### src/rtl/kanagawa_memory_rmw_pkg.sv
// kanagawa_memory_rmw_pkg
// Shared types for the read-modify-write front end.
//   rmw_op_t    : atomic operation encoding
//   rmw_stage_t : one entry of the valid-tagged request pipeline
// The stage struct is sized by RMW_DATA_WIDTH / RMW_ADDR_WIDTH. The top
// level rejects any other width at elaboration.
package kanagawa_memory_rmw_pkg;

  localparam int RMW_DATA_WIDTH = 32;
  localparam int RMW_ADDR_WIDTH = 10;

  typedef enum logic [1:0] {
    OP_READ  = 2'b00,
    OP_WRITE = 2'b01,
    OP_ADD   = 2'b10,
    OP_SUB   = 2'b11
  } rmw_op_t;

  typedef struct packed {
    logic                      valid;
    rmw_op_t                   op;
    logic [RMW_ADDR_WIDTH-1:0] addr;
    logic [RMW_DATA_WIDTH-1:0] operand;
  } rmw_stage_t;

endpackage

### src/rtl/kanagawa_memory_rmw_if.sv
// kanagawa_memory_rmw_if
// Request, RAM and response bundle of the RMW front end.
//   slave  : the RMW block (consumes requests and read data, drives the rest)
//   master : the environment (requester, RAM with bypass, response sink)
interface kanagawa_memory_rmw_if
  import kanagawa_memory_rmw_pkg::*;
#(
  parameter int DATA_WIDTH = RMW_DATA_WIDTH,
  parameter int ADDR_WIDTH = RMW_ADDR_WIDTH
) ();

  logic                  req_valid;
  logic                  req_ready;
  rmw_op_t               req_op;
  logic [ADDR_WIDTH-1:0] req_addr;
  logic [DATA_WIDTH-1:0] req_operand;
  logic [ADDR_WIDTH-1:0] ram_rd_addr;
  logic [DATA_WIDTH-1:0] ram_rd_data;
  logic                  ram_wren;
  logic [ADDR_WIDTH-1:0] ram_wr_addr;
  logic [DATA_WIDTH-1:0] ram_wr_data;
  logic                  rsp_valid;
  logic [DATA_WIDTH-1:0] rsp_old_data;
  logic [DATA_WIDTH-1:0] rsp_new_data;
  logic                  init_done;

  modport slave (
    input  req_valid, req_op, req_addr, req_operand, ram_rd_data,
    output req_ready, ram_rd_addr, ram_wren, ram_wr_addr, ram_wr_data,
           rsp_valid, rsp_old_data, rsp_new_data, init_done
  );

  modport master (
    output req_valid, req_op, req_addr, req_operand, ram_rd_data,
    input  req_ready, ram_rd_addr, ram_wren, ram_wr_addr, ram_wr_data,
           rsp_valid, rsp_old_data, rsp_new_data, init_done
  );

endinterface

### src/rtl/kanagawa_memory_rmw_alu.sv
// kanagawa_memory_rmw_alu
// Combinational update of one word: (op, old, operand) -> new.
//   i_op      : operation
//   i_old     : current (bypass-corrected) word value
//   i_operand : request operand
//   o_new     : word value after the operation
// Macro KANAGAWA_MEMORY_RMW_SATURATE_EN: ADD clamps to all-ones on carry,
// SUB clamps to zero on borrow. Without it both wrap.
module kanagawa_memory_rmw_alu
  import kanagawa_memory_rmw_pkg::*;
#(
  parameter int DATA_WIDTH = RMW_DATA_WIDTH
) (
  input  rmw_op_t               i_op,
  input  logic [DATA_WIDTH-1:0] i_old,
  input  logic [DATA_WIDTH-1:0] i_operand,
  output logic [DATA_WIDTH-1:0] o_new
);

`ifdef KANAGAWA_MEMORY_RMW_SATURATE_EN
  // One extra bit holds the carry (ADD) or borrow (SUB).
  logic [DATA_WIDTH:0] w_sum;
  logic [DATA_WIDTH:0] w_diff;
  assign w_sum  = {1'b0, i_old} + {1'b0, i_operand};
  assign w_diff = {1'b0, i_old} - {1'b0, i_operand};
`else
  logic [DATA_WIDTH-1:0] w_sum;
  logic [DATA_WIDTH-1:0] w_diff;
  assign w_sum  = i_old + i_operand;
  assign w_diff = i_old - i_operand;
`endif

  always_comb begin
    o_new = i_old;
    case (i_op)
      OP_READ:  o_new = i_old;
      OP_WRITE: o_new = i_operand;
`ifdef KANAGAWA_MEMORY_RMW_SATURATE_EN
      OP_ADD:   o_new = w_sum[DATA_WIDTH]  ? '1 : w_sum[DATA_WIDTH-1:0];
      OP_SUB:   o_new = w_diff[DATA_WIDTH] ? '0 : w_diff[DATA_WIDTH-1:0];
`else
      OP_ADD:   o_new = w_sum;
      OP_SUB:   o_new = w_diff;
`endif
      default:  o_new = i_old;
    endcase
  end

endmodule

### src/rtl/kanagawa_memory_rmw.sv
// kanagawa_memory_rmw
// Fixed-latency read-modify-write front end for a RAM whose read path carries
// a write-bypass stage. After reset it sweeps INIT_VALUE into words
// 0..DEPTH-1, then accepts one READ/WRITE/ADD/SUB per cycle.
//   clk, rst_n : clock, asynchronous active-low reset
//   bus        : kanagawa_memory_rmw_if.slave
//                req_*  request handshake (req_ready high only in RUN)
//                ram_*  RAM read address/data, write port (mirrored to bypass)
//                rsp_*  response strobe with old/new word values
//                init_done sweep complete
// Optional macro: KANAGAWA_MEMORY_RMW_SATURATE_EN (saturating ADD/SUB).
//
// state   | meaning
// --------+--------------------------------------------------------------
// ST_INIT | sweep writes INIT_VALUE at r_cnt; one idle cycle after last
// ST_RUN  | accept requests, emit write + response READ_LATENCY+1 later
module kanagawa_memory_rmw
  import kanagawa_memory_rmw_pkg::*;
#(
  parameter int                    DATA_WIDTH   = RMW_DATA_WIDTH,
  parameter int                    ADDR_WIDTH   = RMW_ADDR_WIDTH,
  parameter int                    DEPTH        = 2 ** ADDR_WIDTH,
  parameter int                    READ_LATENCY = 1,
  parameter logic [DATA_WIDTH-1:0] INIT_VALUE   = '0
) (
  input logic                  clk,
  input logic                  rst_n,
  kanagawa_memory_rmw_if.slave bus
);

  if (DATA_WIDTH != RMW_DATA_WIDTH || ADDR_WIDTH != RMW_ADDR_WIDTH) begin : g_bad_width
    $error("kanagawa_memory_rmw: widths must match kanagawa_memory_rmw_pkg");
  end
  if (DEPTH < 1 || DEPTH > 2 ** ADDR_WIDTH) begin : g_bad_depth
    $error("kanagawa_memory_rmw: DEPTH out of range");
  end
  if (READ_LATENCY < 1 || READ_LATENCY > 2) begin : g_bad_latency
    $error("kanagawa_memory_rmw: READ_LATENCY must be 1 or 2");
  end

  typedef enum logic {ST_INIT, ST_RUN} state_t;

  localparam logic [ADDR_WIDTH:0] LP_DEPTH = (ADDR_WIDTH + 1)'(DEPTH);

  state_t                r_state;
  logic [ADDR_WIDTH:0]   r_cnt;
  logic                  r_ready;
  logic                  r_done;
  logic                  r_wren;
  logic [ADDR_WIDTH-1:0] r_wr_addr;
  logic [DATA_WIDTH-1:0] r_wr_data;
  logic                  r_rsp_valid;
  logic [DATA_WIDTH-1:0] r_old;
  logic [DATA_WIDTH-1:0] r_new;
  logic [ADDR_WIDTH-1:0] r_rd_addr;
  rmw_stage_t            r_stage [READ_LATENCY];

  logic                  w_accept;
  rmw_stage_t            w_tail;
  logic [DATA_WIDTH-1:0] w_new;

  assign w_accept = bus.req_valid && r_ready;
  assign w_tail   = r_stage[READ_LATENCY-1];

  // Read address is live in the accept cycle and parked otherwise.
  assign bus.ram_rd_addr  = w_accept ? bus.req_addr : r_rd_addr;
  assign bus.req_ready    = r_ready;
  assign bus.init_done    = r_done;
  assign bus.ram_wren     = r_wren;
  assign bus.ram_wr_addr  = r_wr_addr;
  assign bus.ram_wr_data  = r_wr_data;
  assign bus.rsp_valid    = r_rsp_valid;
  assign bus.rsp_old_data = r_old;
  assign bus.rsp_new_data = r_new;

  kanagawa_memory_rmw_alu #(.DATA_WIDTH(DATA_WIDTH)) u_alu (
    .i_op      (w_tail.op),
    .i_old     (bus.ram_rd_data),
    .i_operand (w_tail.operand),
    .o_new     (w_new)
  );

  always_ff @(posedge clk or negedge rst_n) begin
    if (!rst_n) begin
      r_state     <= ST_INIT;
      r_cnt       <= '0;
      r_ready     <= 1'b0;
      r_done      <= 1'b0;
      r_wren      <= 1'b0;
      r_wr_addr   <= '0;
      r_wr_data   <= '0;
      r_rsp_valid <= 1'b0;
      r_old       <= '0;
      r_new       <= '0;
      r_rd_addr   <= '0;
      for (int i = 0; i < READ_LATENCY; i++) r_stage[i] <= '0;
    end else begin
      r_stage[0] <= '{valid: w_accept, op: bus.req_op, addr: bus.req_addr,
                      operand: bus.req_operand};
      for (int i = 1; i < READ_LATENCY; i++) r_stage[i] <= r_stage[i-1];
      if (w_accept) r_rd_addr <= bus.req_addr;

      case (r_state)
        ST_INIT: begin
          r_rsp_valid <= 1'b0;
          if (r_cnt != LP_DEPTH) begin
            r_wren    <= 1'b1;
            r_wr_addr <= r_cnt[ADDR_WIDTH-1:0];
            r_wr_data <= INIT_VALUE;
            r_cnt     <= r_cnt + 1'b1;
          end else begin
            // Write DEPTH-1 is on the port this cycle; open for requests next.
            r_wren  <= 1'b0;
            r_ready <= 1'b1;
            r_done  <= 1'b1;
            r_state <= ST_RUN;
          end
        end
        ST_RUN: begin
          r_wren      <= w_tail.valid && (w_tail.op != OP_READ);
          r_rsp_valid <= w_tail.valid;
          if (w_tail.valid) begin
            r_wr_addr <= w_tail.addr;
            r_wr_data <= w_new;
            r_old     <= bus.ram_rd_data;
            r_new     <= w_new;
          end
        end
        default: r_state <= ST_INIT;
      endcase
    end
  end

  a_addr_in_range : assert property (@(posedge clk) disable iff (!rst_n)
    w_accept |-> ({1'b0, bus.req_addr} < LP_DEPTH));

endmodule

### src/flat_wrapper.sv
// flat-port wrapper written by rule: the top's interface ports become plain ports
module kanagawa_memory_rmw_flat import kanagawa_memory_rmw_pkg::*;
#(
  parameter int                    DATA_WIDTH   = RMW_DATA_WIDTH,
  parameter int                    ADDR_WIDTH   = RMW_ADDR_WIDTH,
  parameter int                    DEPTH        = 2 ** ADDR_WIDTH,
  parameter int                    READ_LATENCY = 1,
  parameter logic [DATA_WIDTH-1:0] INIT_VALUE   = '0
)
  (clk, rst_n, bus_req_valid, bus_req_op, bus_req_addr, bus_req_operand, bus_ram_rd_data, bus_req_ready, bus_ram_rd_addr, bus_ram_wren, bus_ram_wr_addr, bus_ram_wr_data, bus_rsp_valid, bus_rsp_old_data, bus_rsp_new_data, bus_init_done);
  kanagawa_memory_rmw_if #(.DATA_WIDTH(DATA_WIDTH), .ADDR_WIDTH(ADDR_WIDTH)) bus_i ();
  input logic clk;
  input logic rst_n;
  input wire logic [$bits(bus_i.req_valid)-1:0] bus_req_valid;
  input wire logic [$bits(bus_i.req_op)-1:0] bus_req_op;
  input wire logic [$bits(bus_i.req_addr)-1:0] bus_req_addr;
  input wire logic [$bits(bus_i.req_operand)-1:0] bus_req_operand;
  input wire logic [$bits(bus_i.ram_rd_data)-1:0] bus_ram_rd_data;
  output wire logic [$bits(bus_i.req_ready)-1:0] bus_req_ready;
  output wire logic [$bits(bus_i.ram_rd_addr)-1:0] bus_ram_rd_addr;
  output wire logic [$bits(bus_i.ram_wren)-1:0] bus_ram_wren;
  output wire logic [$bits(bus_i.ram_wr_addr)-1:0] bus_ram_wr_addr;
  output wire logic [$bits(bus_i.ram_wr_data)-1:0] bus_ram_wr_data;
  output wire logic [$bits(bus_i.rsp_valid)-1:0] bus_rsp_valid;
  output wire logic [$bits(bus_i.rsp_old_data)-1:0] bus_rsp_old_data;
  output wire logic [$bits(bus_i.rsp_new_data)-1:0] bus_rsp_new_data;
  output wire logic [$bits(bus_i.init_done)-1:0] bus_init_done;
  assign bus_i.req_valid = bus_req_valid;
  assign bus_i.req_op = bus_req_op;
  assign bus_i.req_addr = bus_req_addr;
  assign bus_i.req_operand = bus_req_operand;
  assign bus_i.ram_rd_data = bus_ram_rd_data;
  assign bus_req_ready = bus_i.req_ready;
  assign bus_ram_rd_addr = bus_i.ram_rd_addr;
  assign bus_ram_wren = bus_i.ram_wren;
  assign bus_ram_wr_addr = bus_i.ram_wr_addr;
  assign bus_ram_wr_data = bus_i.ram_wr_data;
  assign bus_rsp_valid = bus_i.rsp_valid;
  assign bus_rsp_old_data = bus_i.rsp_old_data;
  assign bus_rsp_new_data = bus_i.rsp_new_data;
  assign bus_init_done = bus_i.init_done;
  kanagawa_memory_rmw #(.DATA_WIDTH(DATA_WIDTH), .ADDR_WIDTH(ADDR_WIDTH), .DEPTH(DEPTH), .READ_LATENCY(READ_LATENCY), .INIT_VALUE(INIT_VALUE)) u_core (.clk(clk), .rst_n(rst_n), .bus(bus_i));
endmodule
### config.mk
export PLATFORM = asap7
export DESIGN_NAME = kanagawa_memory_rmw_flat
export DESIGN_NICKNAME = d
export VERILOG_FILES = /design/src/rtl/kanagawa_memory_rmw_pkg.sv /design/src/rtl/kanagawa_memory_rmw_if.sv /design/src/rtl/kanagawa_memory_rmw_alu.sv /design/src/rtl/kanagawa_memory_rmw.sv /design/src/flat_wrapper.sv
export SDC_FILE = /design/constraint.sdc
export NUM_CORES = 1
export LEC_CHECK = 0
export BUFFER_PORTS_ARGS = -buffer_cell BUFx2_ASAP7_75t_R
export CAP_MARGIN = 20
export CORE_UTILIZATION = 51
export CORNER = TC
export DETAILED_ROUTE_END_ITERATION = 10
export HOLD_SLACK_MARGIN = 10.0
export PLACE_DENSITY = 0.74
export SLEW_MARGIN = 20
export SYNTH_ARGS = -nofsm -noshare
export SYNTH_HDL_FRONTEND = slang
export SYNTH_HIERARCHICAL = 1
export SYNTH_MINIMUM_KEEP_SIZE = 0
export SYNTH_SLANG_ARGS = --single-unit
### constraint.sdc
# times in ps, capacitances in fF
create_clock -name clk -period 904 [get_ports clk]
set_input_delay 45.2 -clock clk [delete_from_list [all_inputs] [get_ports clk]]
set_output_delay 45.2 -clock clk [all_outputs]
set_load 0.5 [all_outputs]
After elaboration in Yosys (flattened, before gate mapping). Cells that the tools add are included.

Output and inout port bits: 120. Flip-flop bits (word level): 176. Bits of input ports: 79. Logic and storage cells: 46.

Muxes and demuxes: 13. Reductions and logical operators: 8. Add/subtract/negate cells: 3. Bitwise logic cells: 2. Eq/ne operators: 6.

Operators by type and width (count): $pmux W32 S4 (1); $mux W32 (2); $pmux W32 S2 (1); $add A32 B32 Y32 (1); $sub A32 B32 Y32 (1); $mux W10 (3); $pmux W10 S2 (1); $add A11 B1 Y11 const B (1); $ne A11 B11 Y1 const B (1); $reduce_and A2 Y1 (4); $eq A2 B2 Y1 const B (2); $pmux W1 S2 (2); $mux W1 (3); $eq A2 B1 Y1 const B (1); $logic_and A1 B1 Y1 (2); $logic_not A2 Y1 (1); $ne A2 B1 Y1 const B (1); $ne A2 B2 Y1 const B (1); $not A1 Y1 (2); $reduce_bool A2 Y1 (1).

Depth between registers and ports, before layout. Gate-level depths: netlist of the first run.

Depth in word-level cells: 4. Gate-level depth with buffers: 21. Gate-level depth less buffers: 18.

Modules after synthesis. Netlist of the first run, hierarchy kept.

By module, submodules not included: kanagawa_memory_rmw (instances 1, cells an instance 591, area an instance 99.917 µm², sequential area each 66.718 µm²); kanagawa_memory_rmw_alu (instances 1, cells an instance 600, area an instance 66.558 µm², sequential area each 0.000 µm²).

Worst setup path after synthesis of the first run. OpenSTA, ideal clock, no wires.

Path kind: register to register. Start point: reg u_core/r_stage[43] (netlist bit). End point: reg u_core.r_wr_data[24], in the netlist u_core/bus.ram_wr_data[24]. Stages on the path, launching flop included: 22. Setup time: 26.9 ps. Period minus slack after synthesis: 660.5 ps. Setup slack: 243.5 ps. Arrival: 633.5 ps. Data required time: 877.1 ps. Path buffers: 3. Cell sequence: DFFASRHQNx1 > INVx1 > BUFx2 > NAND2x1 > BUFx2 > BUFx2 > NAND2x1 > XNOR2x2 > FAx1 > OR2x2 > AO31x2 > OA211x2 > OR4x1 > AO21x1 > AO21x1 > AO32x1 > AO21x2 > XOR2x2 > OR3x1 > AND3x1 > NAND2x1 > OAI21x1.

Cells in the longest elaborated chain, start to end: 4. Elaborated cells between the ends (all ways): 7. Classes of those cells: 3 x eq/ne; 3 x mux; 1 x reduce/logical.

Ends and longest elaborated chain: start: declaration (line kanagawa_memory_rmw.sv:56) `rmw_stage_t r_stage [READ_LATENCY];`; $eq A2 B2 Y1 (tied with other cells) (line kanagawa_memory_rmw_alu.sv:35) `case (i_op)`; $pmux W32 S4 (*) (line kanagawa_memory_rmw_alu.sv:35); net u_core.w_new[24] (line kanagawa_memory_rmw.sv:60) `logic [DATA_WIDTH-1:0] w_new;`; $mux W32 (*) (line kanagawa_memory_rmw.sv:122) `if (w_tail.valid) begin`; $pmux W32 S2 (*) (line kanagawa_memory_rmw.sv:103) `case (r_state)`; end signal: assignment (line kanagawa_memory_rmw.sv:124) `r_wr_data <= w_new;`; end: declaration (line kanagawa_memory_rmw.sv:51) `logic [DATA_WIDTH-1:0] r_wr_data;`.

The timed path passes the listed nets; every way through them passes the cells marked *. The select of a mux whose other input is x is not followed. A chain may end at the register's enable or synchronous reset.

Worst setup path after layout of the first run.
Start point: reg u_core/r_stage[42] (netlist bit). End point: reg u_core.r_new[15], in the netlist u_core/bus.rsp_new_data[15].

Cells in the longest elaborated chain, start to end: 2. Elaborated cells between the ends (all ways): 5. Classes of those cells: 3 x eq/ne; 1 x mux; 1 x reduce/logical.

Ends and longest elaborated chain: $eq A2 B2 Y1 (tied with other cells) (line kanagawa_memory_rmw_alu.sv:35); $pmux W32 S4 (*) (line kanagawa_memory_rmw_alu.sv:35); net u_core.w_new[15] (line kanagawa_memory_rmw.sv:60); end signal: assignment (line kanagawa_memory_rmw.sv:126) `r_new <= w_new;`; end: declaration (line kanagawa_memory_rmw.sv:54) `logic [DATA_WIDTH-1:0] r_new;`.

The timed path passes the listed nets; every way through them passes the cells marked *.

==> impl_results.md, run 1 <==
- Total power density per cell area: 2450 mW/mm²
- Final min period: 663 ps
- Final Core Density: 0.654
- Combinational fraction of design power: 0.309
- Routed WL per cell: 2.05 µm
- Pin count of the biggest net entering global routing: 99
- IR drop worst, VDD: 1430 µV
- Number of nets in the finished design: 1,820
- Sequential group share of total power: 0.312
- Height of the chip: 20.1 µm
- Post-synth top flop: DFFASRHQNx1_ASAP7_75t_R
- Maximum fanout encountered on the critical timing path: 51
- FF-to-FF path depth: 17
- Hold_sp: bus_ram_rd_data[29]
- Crit share post-route: 0.733
- Most frequent cells in the layout: BUFx2_ASAP7_75t_R, INVx1_ASAP7_75t_R, DFFASRHQNx1_ASAP7_75t_R, TIEHIx1_ASAP7_75t_R, AND2x2_ASAP7_75t_R
- Via-to-Cell Ratio: 6.88
- Final hold violation count: 0
- Number of diodes added for antenna fixing: 0
- Total wirelength of the detailed-routed design: 3870 µm
- WS Path Type: flop to flop
- Hold Path Sink: u_core/bus.rsp_old_data[29]
- Worst skew pair latency: 89 ps
- Number of placement rows: 66
- Crit end category: flop
- GR Overflow Total: 0
- Worst Setup Start Kind: flop
- Total negative slack for setup checks: 0 ps
- Number of buffers created by CTS: 17
- Max-cap viol count: 0
- Clock Pin Slew Worst Setup and Hold Paths: 20 ps
- Reg-to-Reg End: u_core/bus.rsp_new_data[15]
- Effective utilization at floorplan: 0.518
- Switching part of the total power: 0.350
- Area delta synth->final: 26.2%
- Outcome: complete, no violations
- Max-slew violation count: 0
- Leakage power summed over all cells: 0.164 µW
- Worst reg2reg startpoint: u_core/r_stage[42]
- H-tree levels: 4
- Hold Path Stages: 4
- Slew at the pin closest to its max-slew limit: 251 ps
- Worst max-slew margin expressed relative to the limit: 0.215
- CTS tree: done
- Fraction of registers with async set or reset after synthesis: 1.00
- Number of vias in the routed layout: 13.0k
- Sinks on the clock net: 176
- Die span in x: 20.1 µm
- Num ports: 199
- Root Buffer: BUFx4_ASAP7_75t_R
- Highest Clock Rate: 1.51 GHz
- Clock group share of total power: 0.379
- Synthesized instance count: 1,191
- Setup Buffers After CTS: 0
- Setup slack, reg-to-reg: 241 ps
- Number of iterations in the first detailed-routing pass: 4
- Core Box Area: 321 µm²
- Flip-flop and latch count after synthesis: 176
- Gpl congestion: 0.588
- Number of antenna-violating nets in the routed design: 0
- Number of global-route vias before repair: 11.9k
- Avg Inst Size Synth: 0.140 µm²
- Final setup violation count: 0
- Path type of the worst min-delay path: input port to flop
- Fraction of layout cells with a size suffix above 1: 0.458
- Crit path DAT: 740 ps
- Data required time of the critical path: 981 ps
- Clock Skews: 7.17 ps
- P_sw: 181 µW
- Library cells used by synthesis: 53
- Yosys Warn Count: 34
- Remaining design rule violation count: 0
- 1st-iter DRT viols: 328
- Input/output buffers: 198
- Proportion of synthesized chip area in sequential cells: 0.401
- Total GRT Usage: 0.116
- HPWL Detailed: 2710 µm
- Leading cell type in the layout, fill and taps excluded: BUFx2_ASAP7_75t_R
- Longest Clk Path Bufs: 2
- Die Outline Area: 403 µm²
- First-pass GRT wire length: 6030 µm
- Unrepaired setup endpoints after global routing: false
- Internal: 335 µW
- Netlist area before placement: 166 µm²
==> per-stage QoR <==
step / power (µW) / std cells / area, µm² / setup WS [ps] / hold WS, ps
final: 516 / 1885 / 210 / 241 / 16.6
after global routing: 532 / 1885 / 210 / 221 / 10.1
after CTS: 516 / 1881 / 210 / 249 / 10.8
after detailed placement: 307 / 1639 / 188 / 252 / 50.7
after global placement: 306 / 1639 / 188 / 258 / 50.7
after floorplan: 284 / 1366 / 174 / 244 / 24.0
==> worst max-delay path, stage by stage (launching register included) <==
cell and delay (ps):
DFFASRHQNx1_ASAP7_75t_R 60, INVx1_ASAP7_75t_R 10, BUFx3_ASAP7_75t_R 41, NAND2x1_ASAP7_75t_R 28
BUFx3_ASAP7_75t_R 76, OA31x2_ASAP7_75t_R 53, XNOR2x2_ASAP7_75t_R 42, XOR2x2_ASAP7_75t_R 33
AND3x1_ASAP7_75t_R 17, AO33x2_ASAP7_75t_R 42, OR3x1_ASAP7_75t_R 37, AO21x1_ASAP7_75t_R 33
XNOR2x2_ASAP7_75t_R 37, AND4x1_ASAP7_75t_R 34, NOR2x1_ASAP7_75t_R 13, OA211x2_ASAP7_75t_R 37
NAND2x1_ASAP7_75t_R 22, OAI21x1_ASAP7_75t_R 18
==> routing by layer <==
| layer | track usage | share of wire | routed length (µm) |
|---|---|---|---|
| M7 | 0 | 0 | 0 |
| M6 | 0 | 0 | 0 |
| M3 | 0.249 | 0.52 | 2030 |
| M5 | 0.0318 | 0.035 | 135 |
| M2 | 0.257 | 0.36 | 1390 |
| M4 | 0.0265 | 0.081 | 313 |
==> state kept, by name (all words and copies together) (netlist names) <==
register / cells
u_core/bus.ram_wr_addr: 10
u_core/bus.ram_wr_data: 32
u_core/bus.rsp_old_data: 32
u_core/r_state: 1
u_core/bus.rsp_valid: 1
u_core/bus.rsp_new_data: 32
u_core/bus.init_done: 1
u_core/r_cnt: 11
u_core/r_rd_addr: 10
u_core/bus.ram_wren: 1
u_core/r_stage: 45
==> cells in the mapped netlist, types with 23 or more instances <==
master | number | area [µm²]
OR3x1_ASAP7_75t_R | 35 | 3.06
OA211x2_ASAP7_75t_R | 32 | 3.73
AND2x2_ASAP7_75t_R | 89 | 7.79
OA21x2_ASAP7_75t_R | 40 | 4.08
XOR2x2_ASAP7_75t_R | 25 | 4.01
NAND2x1_ASAP7_75t_R | 70 | 6.12
OR2x2_ASAP7_75t_R | 30 | 2.62
MAJx2_ASAP7_75t_R | 23 | 3.02
XNOR2x2_ASAP7_75t_R | 62 | 9.94
BUFx2_ASAP7_75t_R | 43 | 3.13
DFFASRHQNx1_ASAP7_75t_R | 176 | 66.7
OAI21x1_ASAP7_75t_R | 72 | 8.40
AND3x1_ASAP7_75t_R | 38 | 3.32
INVx1_ASAP7_75t_R | 188 | 8.22
AO21x1_ASAP7_75t_R | 85 | 7.44
==> cell type report <==
class                      instances  area (µm²)
clock buffer                      18        3.54
clock inverter                    14        2.92
fill                            1613         111
inverter                         190        8.37
multi-input combinational        760        86.2
sequential                       176        66.7
tap                              132        3.85
tie                              176        7.70
timing repair buffer             419        30.9
==> kinds of logic after synthesis <==
logic type,synth area share
simple gates,0.183
compound gates,0.224
buf+inv,0.0815
flops,0.401
xor+xnor,0.0912
fa+ha+maj,0.0194
other cells,0.000263
==> power by group through the flow <==
stage	combinational [µW]	clock (µW)	sequential (µW)
final	159	196	161
after global routing	165	205	161
after CTS	157	198	161
after detailed placement	142	0	165
after global placement	141	0	165
after floorplan	119	0	165
==> worst max-delay path by stage <==
stage                       start                     endpoint  slack [ps]  cells after the start
2_1_floorplan  u_core/r_stage[43]   u_core/bus.ram_wr_data[24]         244                     21
3_3_place_gp   u_core/r_stage[42]   u_core/bus.ram_wr_data[24]         258                     17
3_5_place_dp   u_core/r_stage[42]   u_core/bus.ram_wr_data[24]         252                     17
4_1_cts        u_core/r_stage[42]  u_core/bus.rsp_new_data[24]         249                     17
5_1_grt        u_core/r_stage[42]   u_core/bus.ram_wr_data[15]         221                     17
6_report       u_core/r_stage[42]  u_core/bus.rsp_new_data[15]         241                     17
==> what timing repair did <==
item	4_1_cts	5_1_grt
hold endpoints to repair	165	7
hold buffers	210	4
endpoints found under the setup margin	0	0
No activity file was read; power rests on OpenSTA's default activity.
==> inputs of run 2 (changes only) <==
--- a/config.mk
+++ b/config.mk
@@ -5,13 +5,14 @@
 export SDC_FILE = /design/constraint.sdc
 export NUM_CORES = 1
 export LEC_CHECK = 0
+export ABC_AREA = 1
 export BUFFER_PORTS_ARGS = -buffer_cell BUFx2_ASAP7_75t_R
 export CAP_MARGIN = 20
 export CORE_UTILIZATION = 51
 export CORNER = TC
 export DETAILED_ROUTE_END_ITERATION = 10
 export HOLD_SLACK_MARGIN = 10.0
-export PLACE_DENSITY = 0.74
+export PLACE_DENSITY = 0.76
 export SLEW_MARGIN = 20
 export SYNTH_ARGS = -nofsm -noshare
 export SYNTH_HDL_FRONTEND = slang
==> constraint.sdc (replaced) <==
# times in ps, capacitances in fF
create_clock -name clk -period 545 [get_ports clk]
set_input_delay 27.25 -clock clk [delete_from_list [all_inputs] [get_ports clk]]
set_output_delay 27.25 -clock clk [all_outputs]
set_load 0.5 [all_outputs]
==> impl_results.md, run 2 <==
- Die Outline Area: 436 µm²
- Worst skew pair latency: 90 ps
- M2 WL: 1570 µm
- Total power density per cell area: 3530 mW/mm²
- Post-synth top flop: DFFASRHQNx1_ASAP7_75t_R
- Highest Clock Rate: 1.87 GHz
- FF-to-FF path depth: 18
- Cell with the most instances after synthesis: INVx1_ASAP7_75t_R
- Remaining design rule violation count: 0
- Worst max-slew margin expressed relative to the limit: 0.369
- Synthesized instance count: 1,447
- Number of buffers created by CTS: 17
- Leakage power summed over all cells: 0.184 µW
- Largest family of logic cells by synthesized area: simple AND/OR/NAND/NOR gates
- Reg-to-Reg End: u_core/bus.ram_wr_data[21]
- Hold_sp: bus_ram_rd_data[31]
- Setup slack, reg-to-reg: 9 ps
- Clock Skews: 7.87 ps
- Input/output buffers: 198
- Flip-flop and latch count after synthesis: 176
- Yosys Warn Count: 34
- WS Path Type: flop to flop
- Root Buffer: BUFx4_ASAP7_75t_R
- GR Overflow Total: 0
- HPWL Detailed: 3190 µm
- Leading cell type in the layout, fill and taps excluded: BUFx2_ASAP7_75t_R
- Number of vias in the routed layout: 14.6k
- CTS tree: done
- Number of iterations in the first detailed-routing pass: 4
- Avg Inst Size Synth: 0.126 µm²
- M4 wire length: 469 µm
- Area delta synth->final: 30.9%
- Final Cell Area: 238 µm²
- Final min period: 536 ps
- Longest Clk Path Bufs: 2
- Number of diodes added for antenna fixing: 0
- Register ranked first by flip-flop count: u_core/r_stage
- Worst Setup Start Kind: flop
- Maximum fanout encountered on the critical timing path: 9
- Number of antenna-violating nets in the routed design: 0
- Max-slew violation count: 0
- Highest cell delay on the worst timing path: 65 ps
- Outcome: complete, no violations
- Fraction of registers with async set or reset after synthesis: 1.00
- Number of global-route vias before repair: 13.9k
- Post-synthesis cell type with the largest combined area: DFFASRHQNx1_ASAP7_75t_R
- Ranking of synthesized cells by area: DFFASRHQNx1_ASAP7_75t_R, OAI21x1_ASAP7_75t_R, NOR2x1_ASAP7_75t_R
- IR drop worst, VDD: 1960 µV
- Total GRT Usage: 0.124
- Final setup violation count: 0
- Via-to-Cell Ratio: 6.33
- Worst reg2reg startpoint: u_core/r_stage[43]
- Sinks on the clock net: 176
- Crit share post-route: 0.983
- H-tree levels: 4
- # placed instances: 1,925
- Final hold violation count: 0
- Most frequent cells in the layout: BUFx2_ASAP7_75t_R, INVx1_ASAP7_75t_R, NOR2x1_ASAP7_75t_R
- Worst-path cell with the longest stage delay: DFFASRHQNx1_ASAP7_75t_R
- Unrepaired setup endpoints after global routing: true
- Ordered cell list for the critical path: INVx1 > NAND2x2 > BUFx3 > OAI21x1 > BUFx3 > NAND3x2 > XOR2x2 > XOR2x2 > NAND2x2 > NOR2x1 > NAND2x1 > AOI21x1 > NOR2x1 > XOR2x2 > AO21x1 > AND2x2 > INVx1 > OAI21x1
- Clock Pin Slew Worst Setup and Hold Paths: 21 ps
- Area after DPL: 205 µm²
- Path type of the worst min-delay path: input port to flop
- Number of nets in the finished design: 2,234
- Height of the chip: 20.9 µm
- Hold Path Sink: u_core/bus.rsp_old_data[31]
- Data required time of the critical path: 609 ps
- M3 Routed Length: 2220 µm
- Core Box Area: 351 µm²
- Filler-free cell count of the finished design: 2,305
- Cell mode on critical path: XOR2x2_ASAP7_75t_R
- First-pass GRT wire length: 6880 µm
- Synth top cells by count: INVx1_ASAP7_75t_R, NOR2x1_ASAP7_75t_R, DFFASRHQNx1_ASAP7_75t_R
- Routed WL per cell: 1.90 µm
- Number of placement rows: 69
- Crit path DAT: 600 ps
- Fraction of the mapped netlist area in compound gates: 0.227
- Netlist area before placement: 182 µm²
- Pin count of the biggest net entering global routing: 109
- Post-layout total power: 839 µW
- Effective utilization at floorplan: 0.518
- Crit end category: flop
- Parity-gate share of the synthesized area counting xor and xnor cells: 0.0462
- Hold Path Stages: 5
- Library cells used by synthesis: 35
- Synthesized-area fraction occupied by adder cells: 0.00184
- Max-cap viol count: 0
- Gpl congestion: 0.607
- Max reg flops: 45
- 1st-iter DRT viols: 192
- Proportion of netlist area held by the largest area contributor: 0.367
- Fraction of layout cells with a size suffix above 1: 0.359
- Slew at the pin closest to its max-slew limit: 202 ps
- Num ports: 199
- Die span in x: 20.9 µm
- Total wirelength of the detailed-routed design: 4380 µm
- Proportion of synthesized chip area in sequential cells: 0.367
- Simple-gate share of the synthesized area: 0.257
## run 2: layer usage
metal,GRT usage,part of all wire
M2,0.285,0.36
M3,0.260,0.51
M4,0.0282,0.11
M5,0.0308,0.028
M6,0,0
M7,0,0
## run 2: power by group
group,switching (µW),internal [µW],leakage (µW)
Clock,173,161,0.00776
Sequential,1.79,244,0.0275
Combinational,152,108,0.149
## run 2: logic make-up (layout without fill, tap and decap cells)
group                    after synthesis  in the layout
AO/OA/AOI/OAI                        377            377
XOR/XNOR                              52             52
adder cells (fa/ha/maj)                2              2
buffers and inverters                365            910
flip-flops                           176            176
other                                  1            176
AND/OR/NAND/NOR                      474            474
## run 2: stage by stage
stage	TNS (ps)	worst slack [ps]	hold WS, ps	util
3_5_place_dp	0	16.7	32.7	0.585
4_1_cts	0	8.82	10.1	0.673
2_1_floorplan	0	38.6	6.09	-
5_1_grt	-1.21	-0.690	10.4	0.678
6_report	0	9.44	14.6	0.678
3_3_place_gp	0	23.1	32.6	0.584
## run 2: worst max-delay path by stage
| stage | startpoint | to | depth (start not counted) |
|---|---|---|---|
| floorplan | u_core/r_stage[43] | u_core/bus.ram_wr_data[28] | 21 |
| global placement | u_core/r_stage[4] | u_core/bus.ram_wr_data[21] | 19 |
| detailed placement | u_core/r_stage[4] | u_core/bus.ram_wr_data[21] | 19 |
| CTS | u_core/r_stage[4] | u_core/bus.ram_wr_data[21] | 19 |
| global route | u_core/r_stage[42] | u_core/bus.ram_wr_data[25] | 20 |
| finish | u_core/r_stage[43] | u_core/bus.ram_wr_data[21] | 18 |
## run 2: worst max-delay path, delay by kind of cell, from the launching register on
| kind | cells | cell delay, ps |
|---|---|---|
| AOI/OAI and AO/OA | 4 | 66 |
| xor gates and xnor gates | 3 | 118 |
| buffers and inverters | 4 | 98 |
| DFF | 1 | 65 |
| and+or+nand+nor | 7 | 154 |
## run 2: area by class of cell
cell class	count	area, µm²
flip-flops and latches	176	66.7
clock buffers	19	3.75
fillers	1821	113
inverters	315	14.1
clock inverters	13	2.61
repair buffers	563	42.3
tie cells	176	7.70
multi-input cells	905	96.9
well taps	138	4.02
## run 2: timing repair
item                       4_1_cts  5_1_grt
hold endpoints to repair       198       21
setup buffers                    0        7
hold buffers                   337        3
setup endpoints to repair        0       23
